`src/rtl/color_scan_arbiter.sv`:
```
// rtl/color_scan_arbiter.sv - round-robin sharing of one color detector with repeated-scan confirmation
module color_scan_arbiter #(
   parameter int NUM_REQ        = 4,
   parameter int CONFIRM_COUNT  = 2,
   parameter int MAX_ATTEMPTS   = 6,
   parameter int TIMEOUT_CYCLES = 1048576
) (
   input  logic               clk,
   input  logic               reset,
   input  logic [NUM_REQ-1:0] req,
   output logic [NUM_REQ-1:0] ack,
   output logic               busy,
   output logic [2:0]         grant_id,
   output logic               start_detection,
   input  logic               detection_complete,
   input  logic [1:0]         detected_color,
   output logic               result_valid,
   output logic [1:0]         result_color,
   output logic               result_error,
   output logic [3:0]         attempts_used
);

   localparam int            IW             = (NUM_REQ > 1) ? $clog2(NUM_REQ) : 1;
   localparam int            TW             = $clog2(TIMEOUT_CYCLES);
   localparam logic [TW-1:0] TIMER_LAST     = TW'(TIMEOUT_CYCLES - 1);
   localparam logic [3:0]    ATTEMPT_LIMIT  = 4'(MAX_ATTEMPTS);
   localparam logic [3:0]    CONFIRM_TARGET = 4'(CONFIRM_COUNT);

   typedef enum logic [2:0] {IDLE, START, WAIT_DONE, EVALUATE, REPORT} stateT;

   stateT         state;
   logic [2:0]    lastGrant;
   logic [2:0]    pickId;
   logic          pickFound;
   logic [3:0]    cand;
   logic [3:0]    matchCount;
   logic [3:0]    evalMatch;
   logic [3:0]    attempts;
   logic [TW-1:0] timer;
   logic [1:0]    prevColor;
   logic [1:0]    curColor;

   // Search upward from the requester after the last one served, wrapping.
   always_comb begin
      pickId    = '0;
      pickFound = 1'b0;
      cand      = '0;
      for (int k = 1; k <= NUM_REQ; k++) begin
         cand = {1'b0, lastGrant} + 4'(k);
         if (cand >= 4'(NUM_REQ)) cand = cand - 4'(NUM_REQ);
         if (!pickFound && req[cand[IW-1:0]]) begin
            pickFound = 1'b1;
            pickId    = cand[2:0];
         end
      end
   end

   always_comb begin
      evalMatch = 4'd1;
      if (matchCount != 4'd0 && curColor == prevColor) evalMatch = matchCount + 4'd1;
   end

   always_ff @(posedge clk or negedge reset) begin
      if (!reset) begin
         state           <= IDLE;
         lastGrant       <= 3'(NUM_REQ - 1);
         grant_id        <= '0;
         matchCount      <= '0;
         attempts        <= '0;
         timer           <= '0;
         prevColor       <= '0;
         curColor        <= '0;
         ack             <= '0;
         busy            <= 1'b0;
         start_detection <= 1'b0;
         result_valid    <= 1'b0;
         result_color    <= '0;
         result_error    <= 1'b0;
         attempts_used   <= '0;
      end else begin
         start_detection <= 1'b0;
         result_valid    <= 1'b0;
         ack             <= '0;
         case (state)
            IDLE: begin
               if (pickFound) begin
                  grant_id        <= pickId;
                  matchCount      <= '0;
                  attempts        <= '0;
                  prevColor       <= '0;
                  busy            <= 1'b1;
                  start_detection <= 1'b1;
                  state           <= START;
               end
            end
            START: begin
               attempts <= attempts + 4'd1;
               timer    <= '0;
               state    <= WAIT_DONE;
            end
            WAIT_DONE: begin
               // A completion on the final timeout cycle still counts as a result.
               if (detection_complete) begin
                  curColor <= detected_color;
                  state    <= EVALUATE;
               end else if (timer == TIMER_LAST) begin
                  if (attempts == ATTEMPT_LIMIT) begin
                     result_valid               <= 1'b1;
                     ack[grant_id[IW-1:0]]      <= 1'b1;
                     result_color               <= prevColor;
                     result_error               <= 1'b1;
                     attempts_used              <= attempts;
                     state                      <= REPORT;
                  end else begin
                     start_detection <= 1'b1;
                     state           <= START;
                  end
               end else begin
                  timer <= timer + TW'(1);
               end
            end
            EVALUATE: begin
               matchCount <= evalMatch;
               prevColor  <= curColor;
               if (evalMatch == CONFIRM_TARGET || attempts == ATTEMPT_LIMIT) begin
                  result_valid          <= 1'b1;
                  ack[grant_id[IW-1:0]] <= 1'b1;
                  result_color          <= curColor;
                  result_error          <= (evalMatch != CONFIRM_TARGET);
                  attempts_used         <= attempts;
                  state                 <= REPORT;
               end else begin
                  start_detection <= 1'b1;
                  state           <= START;
               end
            end
            REPORT: begin
               lastGrant <= grant_id;
               busy      <= 1'b0;
               state     <= IDLE;
            end
            default: state <= IDLE;
         endcase
      end
   end

endmodule

```
`config.mk`:
```
export PLATFORM = ihp-sg13g2
export DESIGN_NAME = color_scan_arbiter
export DESIGN_NICKNAME = d
export VERILOG_FILES = /design/src/rtl/color_scan_arbiter.sv
export SDC_FILE = /design/constraint.sdc
export NUM_CORES = 1
export LEC_CHECK = 0
export BUFFER_PORTS_ARGS = -buffer_cell sg13g2_buf_2
export CORE_MARGIN = 22
export CORE_UTILIZATION = 40
export CTS_CLUSTER_SIZE = 5
export DETAILED_ROUTE_END_ITERATION = 8
export GPL_TIMING_DRIVEN = 1
export PLACE_DENSITY = 0.61
export SYNTH_ARGS = -nofsm -noshare
export SYNTH_HDL_FRONTEND = slang
export SYNTH_SLANG_ARGS = --single-unit
```
`constraint.sdc`:
```
create_clock -name clk -period 1.63 [get_ports clk]
set_clock_uncertainty 0.2 [all_clocks]
set_input_delay 0.2445 -clock clk [delete_from_list [all_inputs] [get_ports clk]]
set_output_delay 0.2445 -clock clk [all_outputs]
set_load 0.1 [all_outputs]
```
Yosys cells after proc, flatten, opt, wreduce, memory -nomap -nowiden
Cells that the tools add are included.
{ "classes": {"mux": 70, "reduce_logical": 24, "n_addsub": 11, "order_cmp": 10, "eq_ne": 16} }
{ "ops": {"columns": ["operator", "n"], "rows": [
  ["two-way mux 20 bit", 2],
  ["two-way mux 4 bit", 10],
  ["case mux 20 bit (2 select lines)", 1],
  ["two-way mux 3 bit", 13],
  ["case mux 4 bit (2 select lines)", 4],
  ["two-way mux 1 bit", 23],
  ["adder 20 x 1 -> 20 bit, second input constant", 1],
  ["equality test 20 bit, second input constant", 1],
  ["greater-or-equal comparator 4 x 3 -> 1 bit, second input constant", 4],
  ["less-than comparator 2 x 3 -> 1 bit, second input constant", 5],
  ["inequality test 2 bit, second input constant", 6],
  ["case mux 3 bit (4 select lines)", 1],
  ["AND reduction 2 bit", 6],
  ["subtractor 3 bit, second input constant", 4],
  ["two-way mux 2 bit", 5],
  ["nonzero test 2 bit", 5],
  ["adder 3 x 2 -> 4 bit, second input constant", 2],
  ["adder 4 x 1 -> 4 bit, second input constant", 2],
  ["binary-select mux 1 bit (select 2 bit)", 4],
  ["case mux 2 bit (2 select lines)", 2],
  ["equality test 3 x 2 -> 1 bit, second input constant", 2],
  ["case mux 1 bit (2 select lines)", 3],
  ["logical AND 1 bit", 5],
  ["AND reduction 5 bit", 1],
  ["17 further kinds", 19]
]} }
{ "word_totals": {"in_bits": 9, "ff_bits": 55, "out_inout_bits": 17, "word_cells": 146} }

Logic depth before layout (Yosys ltp)
Gate-level depths: netlist of the first run.
{ "depth": {"depth_word": 17, "mapped_depth": 8} }

Least setup slack after synthesis of the first run
No wires, ideal clock.
{ "synth_timing": {"path_type": "register to register", "start": "register timer[9]", "end": "register result_color[0]", "synth_period_minus_slack_ns": 1.458, "path_slack_ns": 0.172, "arrival_time_ns": 1.132, "path_stages_with_launch": 6, "path_buffers": 0, "cell_sequence": "dfrbpq_1 nand4_1 nor3_2 nand4_1 nand2_2 mux2_1"} }
{ "synth_between": {"elab_chain_len": 3} }
{ "synth_rtl": {"columns": ["element", "line", "rtl"], "rows": [
  ["start: declaration", "39", "logic [TW-1:0] timer;"],
  ["start signal: assignment", "119", "timer <= timer + TW'(1);"],
  ["equality test 20 bit", "106", "end else if (timer == TIMER_LAST) begin"],
  ["inequality test 2 bit (no line)", null, null],
  ["AND reduction 5 bit (no line)", null, null],
  ["end signal: assignment", "110", "result_color <= prevColor;"],
  ["end signal: assignment", "128", "result_color <= curColor;"],
  ["end: declaration", "18", "output logic [1:0] result_color,"]
]} }
Every way passes these cells.
A chain may end at the register's enable or synchronous reset.

Final worst setup path of the first run
{ "layout_timing": {"start": "register timer[7]", "end": "register result_color[1]"} }
Same word-level chain as after synthesis.

==> results of run 1 <==
==> worst paths after layout <==
path                       slack [ps]                to  cells after the start              from
min                                40       grant_id[0]                      3            req[0]
min in group asynchronous          50          timer[8]                      1             reset
max in group asynchronous         810     matchCount[2]                      3             reset
min reg2reg                       100  attempts_used[3]                      2  attempts_used[3]
max reg2reg                       120   result_color[1]                      6          timer[7]
max                               120   result_color[1]                      6          timer[7]
==> registers in the layout, indices dropped and copies added (netlist names), 3 cells and up <==
signal and cells:
timer 20, ack 4, attempts 4, attempts_used 4, matchCount 4, grant_id 3, lastGrant 3, state 3
==> cell type report <==
| type | count | area [µm²] |
|---|---|---|
| Fill cell | 791 | 7060 |
| Sequential cell | 55 | 2690 |
| Multi-Input combinational cell | 231 | 2370 |
| Timing Repair Buffer | 76 | 644 |
| Clock buffer | 9 | 131 |
| Inverter | 18 | 98.0 |
| Clock inverter | 1 | 5.44 |
==> what timing repair did <==
item	in CTS	in global routing
resized for setup	0	2
setup buffers	0	4
hold buffers	2	0
setup endpoints to repair	0	13
hold endpoints to repair	2	0
==> stage by stage <==
stage	cells	utilization	hold slack [ps]	total power, µW	worst slack, ps
2_1_floorplan	316	-	78.4	3680	172
3_3_place_gp	374	0.441	84.4	4050	109
3_5_place_dp	374	0.441	86.7	4070	109
4_1_cts	386	0.454	31.1	4560	80.0
5_1_grt	390	0.457	31.5	4780	8.86
6_report	390	0.457	38.8	4540	119
==> synth_stat cells, drive strengths merged <==
cell type  number
a21o           13
a21oi          20
a221oi          3
a22oi           6
and2            7
and3            9
and4            2
buf            12
dfrbpq         55
inv            18
mux2            9
nand2          23
nand2b         11
nand3          19
nand3b          3
nand4          11
nor2           18
nor2b           9
nor3           11
nor4           11
o21ai          30
or2             5
or3             5
or4             2
xor2            4
==> kinds of logic (layout without fill, tap and decap cells) <==
family / after synthesis / count (layout) / share of synthesized area
DFF: 55 / 55 / 0.511
xor gates and xnor gates: 4 / 4 / 0.0110
buffers and inverters: 30 / 104 / 0.0395
muxes: 9 / 9 / 0.0310
AOI/OAI and AO/OA: 72 / 72 / 0.138
and+or+nand+nor: 146 / 146 / 0.270
==> routing by layer <==
metal / wire length [µm] / part of all wire / up-vias / GRT usage
Metal1: - / - / 1322 / -
Metal2: 5150 / 0.55 / 1134 / 0.127
Metal3: 4130 / 0.44 / 28 / 0.0807
Metal4: 94 / 0.010 / 0 / 0
Metal5: 0 / 0 / - / 0
==> report_power, final <==
| part | internal (µW) | switching (µW) | total [µW] |
|---|---|---|---|
| sequential | 2270 | 174 | 2440 |
| combinational | 527 | 1080 | 1610 |
| clock | 206 | 286 | 492 |
==> tightest hold or removal path, delay by kind of cell <==
family	cells	cell delay [ps]
simple gates	1	80
buf+inv	1	70
compound gates	1	50
==> results.yml, run 1 <==
setup_path:
  path_cells: "nand4_1 -> nor3_2 -> buf_2 -> nand4_1 -> nand2_2 -> mux2_1"
  slowest_stage: "nand4_1"
  cp_top_family: "simple AND/OR/NAND/NOR gates"
  cpPeakStageDelay_ps: 220
  start_kind: "flip-flop"
  cp_max_fo: 8
  required_ps: 1560
  crit_buf_inv: 1
  cpMostUsedCell: "nand4_1"
  worst-setup-path-type: "reg -> reg"
  cp_data_arrival_time_ps: 1440
  cp-end-kind: "flip-flop"
logic_synthesis:
  synthCells: 316
  syn_area_um2: 5280
  synth_nets: 325
  ys_seq_elements: 55
  yosys_warnings: 1
  synth.top_cells.by_area: "dfrbpq_1, o21ai_1, a21oi_1"
  synth.distinct_cells: 34
  ys_seq_area_frac: 0.511
  yosysTopAreaCellShare: 0.511
  avgSynthCellArea_um2: 16.7
  yosysTopAreaCell: "dfrbpq_1"
layout:
  antennaDiodeCount: 0
  layout_common_cells: "dfrbpq_1, buf_1, buf_2, o21ai_1, nand2_1"
  fin_nets: 400
  layout-drive-gt1-share: 0.131
  final_cell_area_um2: 5950
  area_growth_pct: 12.7
  final_common_cell: "dfrbpq_1"
sta:
  fmaxAchievable_ghz: 0.662
  slew_viol_final: 0
  tns_ps: 0
  relSlewSlack: 0.883
  finalCritPeriodShare: 0.927
  drv_fanout: 0
  max_slew.worst_pin.slew_ps: 293
  setup_viol: 0
  rsz0062_at_grt: "false"
  layout_min_cycle_time_ps: 1510
  finalHoldViolCount: 0
global_route:
  grt_first_pass_wirelength_mm: 15.1
  antenna_found_initial: 0
  grt_pass1_vias: 2546
  grt_max_degree: 9
  overflow: 0
  grtUsageTotal: 0.0507
die:
  rows: 30
  io_pins: 26
  core_area_um2: 13000
  tap_cells: 0
  die_w_um: 159
  start_util: 0.406
  die_area_um2: 25200
  die_h_um: 159
clock_tree:
  cts_sinks: 55
  cts_root_buffer: "buf_4"
  htree_levels: 3
  cts_tree: "done"
  tritoncts.num_buffers: 9
  cts_buffer_depth: 2
  path_clk_slew_ps: 50
  worstSkewPairLatency_ps: 240
placed_design:
  portBuffers: 25
  gp_congestion: 0.493
  dp_hpwl_mm: 7.21
  placed_cell_area_um2: 5740
power_and_ir_drop:
  ir_drop_mv: 16.1
  powerDensity_nw_per_um2: 764
  leakage_uw: 0.464
route:
  routedWlPerCell_um: 24.0
  ant_nets: 0
  drc_errors: 0
  viasPerCell: 6.37
  drt_first_iter_violations: 127
  wl_mm: 9.38
  vias: 2484
  dr.pass1.iters: 4
job:
  maxCapViolations: 0
status:
  status: "finished, final reports clean"
worst_hold_path:
  hp-class: "in -> reg"
(Power assumes the default switching activity.)
==> inputs of run 2 (changes only) <==
--- a/config.mk
+++ b/config.mk
@@ -6,7 +6,6 @@
 export NUM_CORES = 1
 export LEC_CHECK = 0
 export BUFFER_PORTS_ARGS = -buffer_cell sg13g2_buf_2
-export CORE_MARGIN = 22
 export CORE_UTILIZATION = 40
 export CTS_CLUSTER_SIZE = 5
 export DETAILED_ROUTE_END_ITERATION = 8
==> run 2 against run 1 <==
Wire length up 1.6%. Sequential power about the same. Power about the same. Sequential cell count unchanged. Sequential share of layout area up 0.19 points. Critical path type unchanged.
==> results.yml, run 2 (synthesis gave the netlist of run 1 again) <==
status:
  status: "finished, final reports clean"
placed_design:
  gp_congestion: 0.444
  dp_hpwl_mm: 7.26
  portBuffers: 25
  placed_cell_area_um2: 5700
  dpl.cell_count: 370
layout:
  fill_cells: 788
  final_common_cell: "dfrbpq_1"
  multi_input_area_um2: 2370
  fin_nets: 399
  layout-drive-gt1-share: 0.139
  final_cell_area_um2: 5930
  layout_common_cells: "dfrbpq_1, buf_1, buf_2, o21ai_1, nand2_1"
  area_growth_pct: 12.4
  stdcell_count: 389
  regMostFlops: "timer"
  finish.utilization: 0.458
  seqCellArea_um2: 2700
  largest_reg_flops: 20
  antennaDiodeCount: 0
sta:
  tns_ps: 0
  setup_viol: 0
  relSlewSlack: 0.885
  finalHoldViolCount: 0
  fmaxAchievable_ghz: 0.645
  max_slew.worst_pin.slew_ps: 288
  finalCritPeriodShare: 0.952
  slew_viol_final: 0
  drv_fanout: 0
  rsz0062_at_grt: "false"
  layout_min_cycle_time_ps: 1550
setup_path:
  required_ps: 1550
  cp_data_arrival_time_ps: 1470
  slowest_stage: "nor3_2"
  path_cells: "nand4_1 -> nor3_2 -> nand4_1 -> nand2_2 -> mux2_1"
  start_kind: "flip-flop"
  cpMostUsedCell: "nand4_1"
  r2r-start: "timer[0]"
  cp-end-kind: "flip-flop"
  worst-setup-path-type: "reg -> reg"
  crit_start: "timer[0]"
  cpPeakStageDelay_ps: 240
  cp_max_fo: 8
die:
  tap_cells: 0
  die_w_um: 150
  die_area_um2: 22500
  core_area_um2: 13000
  die_h_um: 150
  rows: 30
  io_pins: 26
  start_util: 0.407
route:
  drc_errors: 0
  ant_nets: 0
  viasPerCell: 6.42
  wl_mm: 9.53
  dr.pass1.iters: 4
  routedWlPerCell_um: 24.5
  vias: 2496
  drt_first_iter_violations: 97
power_and_ir_drop:
  p_clk_frac: 0.107
  p_seq_frac: 0.540
  switching_share: 0.340
  powerDensity_nw_per_um2: 766
  p_sw_uw: 1540
  pwr-share-comb: 0.352
  ir_drop_mv: 9.08
  leakage_uw: 0.460
  p_int_uw: 3000
global_route:
  grtUsageTotal: 0.0592
  grt_first_pass_wirelength_mm: 15.3
  grt_pass1_vias: 2481
  overflow: 0
  grt_max_degree: 9
  antenna_found_initial: 0
clock_tree:
  cts_buffer_depth: 2
  worstSkewPairLatency_ps: 230
  cts_sinks: 55
  path_clk_slew_ps: 50
  cts_tree: "done"
  tritoncts.num_buffers: 9
  htree_levels: 3
  cts_root_buffer: "buf_4"
worst_hold_path:
  holdCritStartpoint: "req[0]"
  hp-class: "in -> reg"
job:
  maxCapViolations: 0
-- run 2: cell types whose count changed in the layout (fill, tap and decap cells not counted) --
cell and delta:
buf_2 +2, dfrbpq_1 -2, buf_8 -1, dfrbpq_2 +2, buf_1 -2
-- run 2: stage by stage --
stage / hold WS, ps / total power, µW / setup WS, ps
4_1_cts: 32.1 / 4570 / 21.8
3_3_place_gp: 81.0 / 4050 / 52.8
3_5_place_dp: 78.1 / 4080 / 22.0
5_1_grt: 30.9 / 4790 / 0.130
2_1_floorplan: 78.4 / 3680 / 172
6_report: 46.9 / 4540 / 78.6
-- run 2: worst max-delay path: cells and delay by family, from the launching register on --
kind | cells | cell delay, ps
DFF | 1 | 220
muxes | 1 | 190
and+or+nand+nor | 4 | 810
-- run 2: path summary, 6_finish.rpt --
| path | slack (ps) | end | cells past startpoint |
|---|---|---|---|
| setup / recovery | 80 | result_color[0] | 5 |
| hold / removal | 50 | grant_id[0] | 3 |
| setup reg to reg | 80 | result_color[0] | 5 |
| hold reg to reg | 90 | busy | 2 |
| max in group asynchronous | 740 | prevColor[1] | 3 |
| min in group asynchronous | 80 | timer[12] | 1 |
-- run 2: routing by layer --
metal	up-vias	GRT usage	wire (µm)	part of all wire
Metal5	-	0	0	0
Metal4	0	0	288	0.030
Metal3	53	0.0890	3920	0.41
Metal2	1125	0.155	5320	0.56
Metal1	1318	-	-	-
-- run 2: power by group through the flow --
stage | Combinational, µW | Clock (µW) | Sequential, µW
after floorplan | 816 | 0 | 2870
after global placement | 1570 | 0 | 2480
after detailed placement | 1600 | 0 | 2480
after CTS | 1610 | 506 | 2450
after global routing | 1740 | 555 | 2490
final | 1600 | 488 | 2460
-- run 2: area by class of cell --
| type | count | share of cell area |
|---|---|---|
| clock buffer | 9 | 0.0220 |
| timing repair buffer | 75 | 0.105 |
| clock inverter | 1 | 0.000918 |
| multi-input combinational | 231 | 0.400 |
| inverter | 18 | 0.0165 |
| sequential | 55 | 0.455 |
-- run 2: timing repair --
action                                 in CTS  in global routing
endpoints found under the hold margin       2                  0
setup buffers                               0                  7
hold buffers                                2                  0
setup endpoints to repair                   0                 20
resized for setup                           0                  3
==> inputs of run 3 (changes only) <==
--- a/config.mk
+++ b/config.mk
@@ -10,7 +10,7 @@
 export CTS_CLUSTER_SIZE = 5
 export DETAILED_ROUTE_END_ITERATION = 8
 export GPL_TIMING_DRIVEN = 1
-export PLACE_DENSITY = 0.61
+export PLACE_DENSITY = 0.54
 export SYNTH_ARGS = -nofsm -noshare
 export SYNTH_HDL_FRONTEND = slang
 export SYNTH_SLANG_ARGS = --single-unit
==> run 3 against run 2 <==
Global-route usage increased by 0.12 points. Combinational power about the same. Clock power increased by 1%. Cell count decreased by 0.77%. Count of clock-buffer cells in the layout unchanged. Hold slack got worse by 3.1 ps. Wire length increased by 0.24%. Sequential cell count unchanged. Maximum frequency increased by 2.7%. Non-clock buffer count decreased by 3. Via count decreased by 0.20%.
==> results.yml, run 3 (synthesis gave the netlist of run 1 again) <==
sta:
  fmaxAchievable_ghz: 0.662
  layout_min_cycle_time_ps: 1510
  hold_slack_ps: 43.8
  rsz0062_at_grt: "false"
  finalHoldViolCount: 0
  fin_ws_ps: 120
  slew_viol_final: 0
  relSlewSlack: 0.885
  max_slew.worst_pin.slew_ps: 289
  finalCritPeriodShare: 0.927
  setup_viol: 0
  tns_ps: 0
  drv_fanout: 0
route:
  drc_errors: 0
  routedWlPerCell_um: 24.8
  wl_metal4_um: 142
  metal2Wirelength_mm: 5.03
  ant_nets: 0
  top_layer_used: "Metal4"
  wl_mm: 9.55
  dr.pass1.iters: 4
  viasPerCell: 6.45
  wl_metal3_mm: 4.39
  drt_first_iter_violations: 138
  vias: 2491
status:
  status: "finished, final reports clean"
setup_path:
  cpMostUsedCell: "buf_1"
  slowest_stage: "nor4_2"
  cp-end-kind: "flip-flop"
  cp_max_fo: 5
  cp_data_arrival_time_ps: 1430
  required_ps: 1550
  crit_start: "timer[8]"
  worst-setup-path-type: "reg -> reg"
  r2r-start: "timer[8]"
  cp_top_family: "simple AND/OR/NAND/NOR gates"
  path_cells: "nand4_1 -> buf_1 -> nor4_2 -> buf_1 -> a21oi_1 -> nand2b_1 -> a21o_1"
  crit_buf_inv: 2
  cpPeakStageDelay_ps: 260
  start_kind: "flip-flop"
die:
  die_w_um: 150
  die_h_um: 150
  die_area_um2: 22500
  tap_cells: 0
  io_pins: 26
  core_area_um2: 13000
  start_util: 0.407
  rows: 30
power_and_ir_drop:
  p_clk_frac: 0.109
  p_sw_uw: 1550
  leakage_uw: 0.463
  p_seq_frac: 0.542
  switching_share: 0.341
  p_int_uw: 2990
  pwr-share-comb: 0.350
  powerDensity_nw_per_um2: 770
  ir_drop_mv: 9.34
clock_tree:
  cts_buffer_depth: 2
  cts_sinks: 55
  cts_tree: "done"
  cts_root_buffer: "buf_4"
  worstSkewPairLatency_ps: 240
  htree_levels: 3
  path_clk_slew_ps: 60
  tritoncts.num_buffers: 9
placed_design:
  dp_hpwl_mm: 7.16
  dp_slack_ps: 67.2
  portBuffers: 25
  gp_congestion: 0.447
  dpl.cell_count: 370
layout:
  layout-drive-gt1-share: 0.114
  final_common_cell: "dfrbpq_1"
  area_growth_pct: 11.6
  largest_reg_flops: 20
  regMostFlops: "timer"
  layout_common_cells: "dfrbpq_1, buf_1, o21ai_1, buf_2, nand2_1"
  stdcell_count: 386
  fin_nets: 396
  antennaDiodeCount: 0
  fill_cells: 789
global_route:
  grt_pass1_vias: 2551
  overflow: 0
  antenna_found_initial: 0
  grtUsageTotal: 0.0604
  grt_max_degree: 9
  grt_first_pass_wirelength_mm: 15.5
worst_hold_path:
  hp-class: "in -> reg"
  holdCritStartpoint: "detection_complete"
job:
  maxCapViolations: 0
[run 3: worst min-delay path: stages]
cell and delay, ps:
buf_2 70, nor2_1 70, a221oi_1 60
[run 3: stage by stage]
stage / area, µm² / util / total power [µW]
2_1_floorplan: 5280 / - / 3680
3_3_place_gp: 5690 / 0.439 / 4060
3_5_place_dp: 5690 / 0.439 / 4070
4_1_cts: 5860 / 0.452 / 4560
5_1_grt: 5890 / 0.455 / 4780
6_report: 5890 / 0.455 / 4530
[run 3: cell type report]
cell class	instances	area [µm²]	share of cell area
clock buffer	9	131	0.0222
sequential	55	2690	0.457
timing repair buffer	72	588	0.0998
multi-input combinational	231	2370	0.403
inverter	18	98.0	0.0166
clock inverter	1	5.44	0.000924
[run 3: power groups by stage]
stage          clock, µW  combinational (µW)  sequential (µW)
2_1_floorplan          0                 816             2870
3_3_place_gp           0                1580             2480
6_report             493                1580             2460
4_1_cts              512                1590             2460
3_5_place_dp           0                1590             2490
5_1_grt              565                1730             2490
[run 3: repair_timing]
action                                  CTS  global route
hold endpoints to repair                  2             0
endpoints found under the setup margin    0            17
gates resized for setup                   0             0
setup buffers                             0             4
hold buffers                              2             0
[run 3: path summary, 6_finish.rpt]
check                                   end  slack (ps)  depth (start not counted)
setup / recovery                  timer[13]         120                          7
hold / removal                     state[1]          40                          3
setup reg to reg                  timer[13]         120                          7
hold reg to reg                result_error         100                          2
max in group asynchronous  attempts_used[2]         780                          3
min in group asynchronous     matchCount[1]         160                          2
[run 3: per-layer routing]
metal,track usage,up-vias
Metal5,0,-
Metal1,-,1313
Metal4,0,0
Metal2,0.151,1147
Metal3,0.0968,31
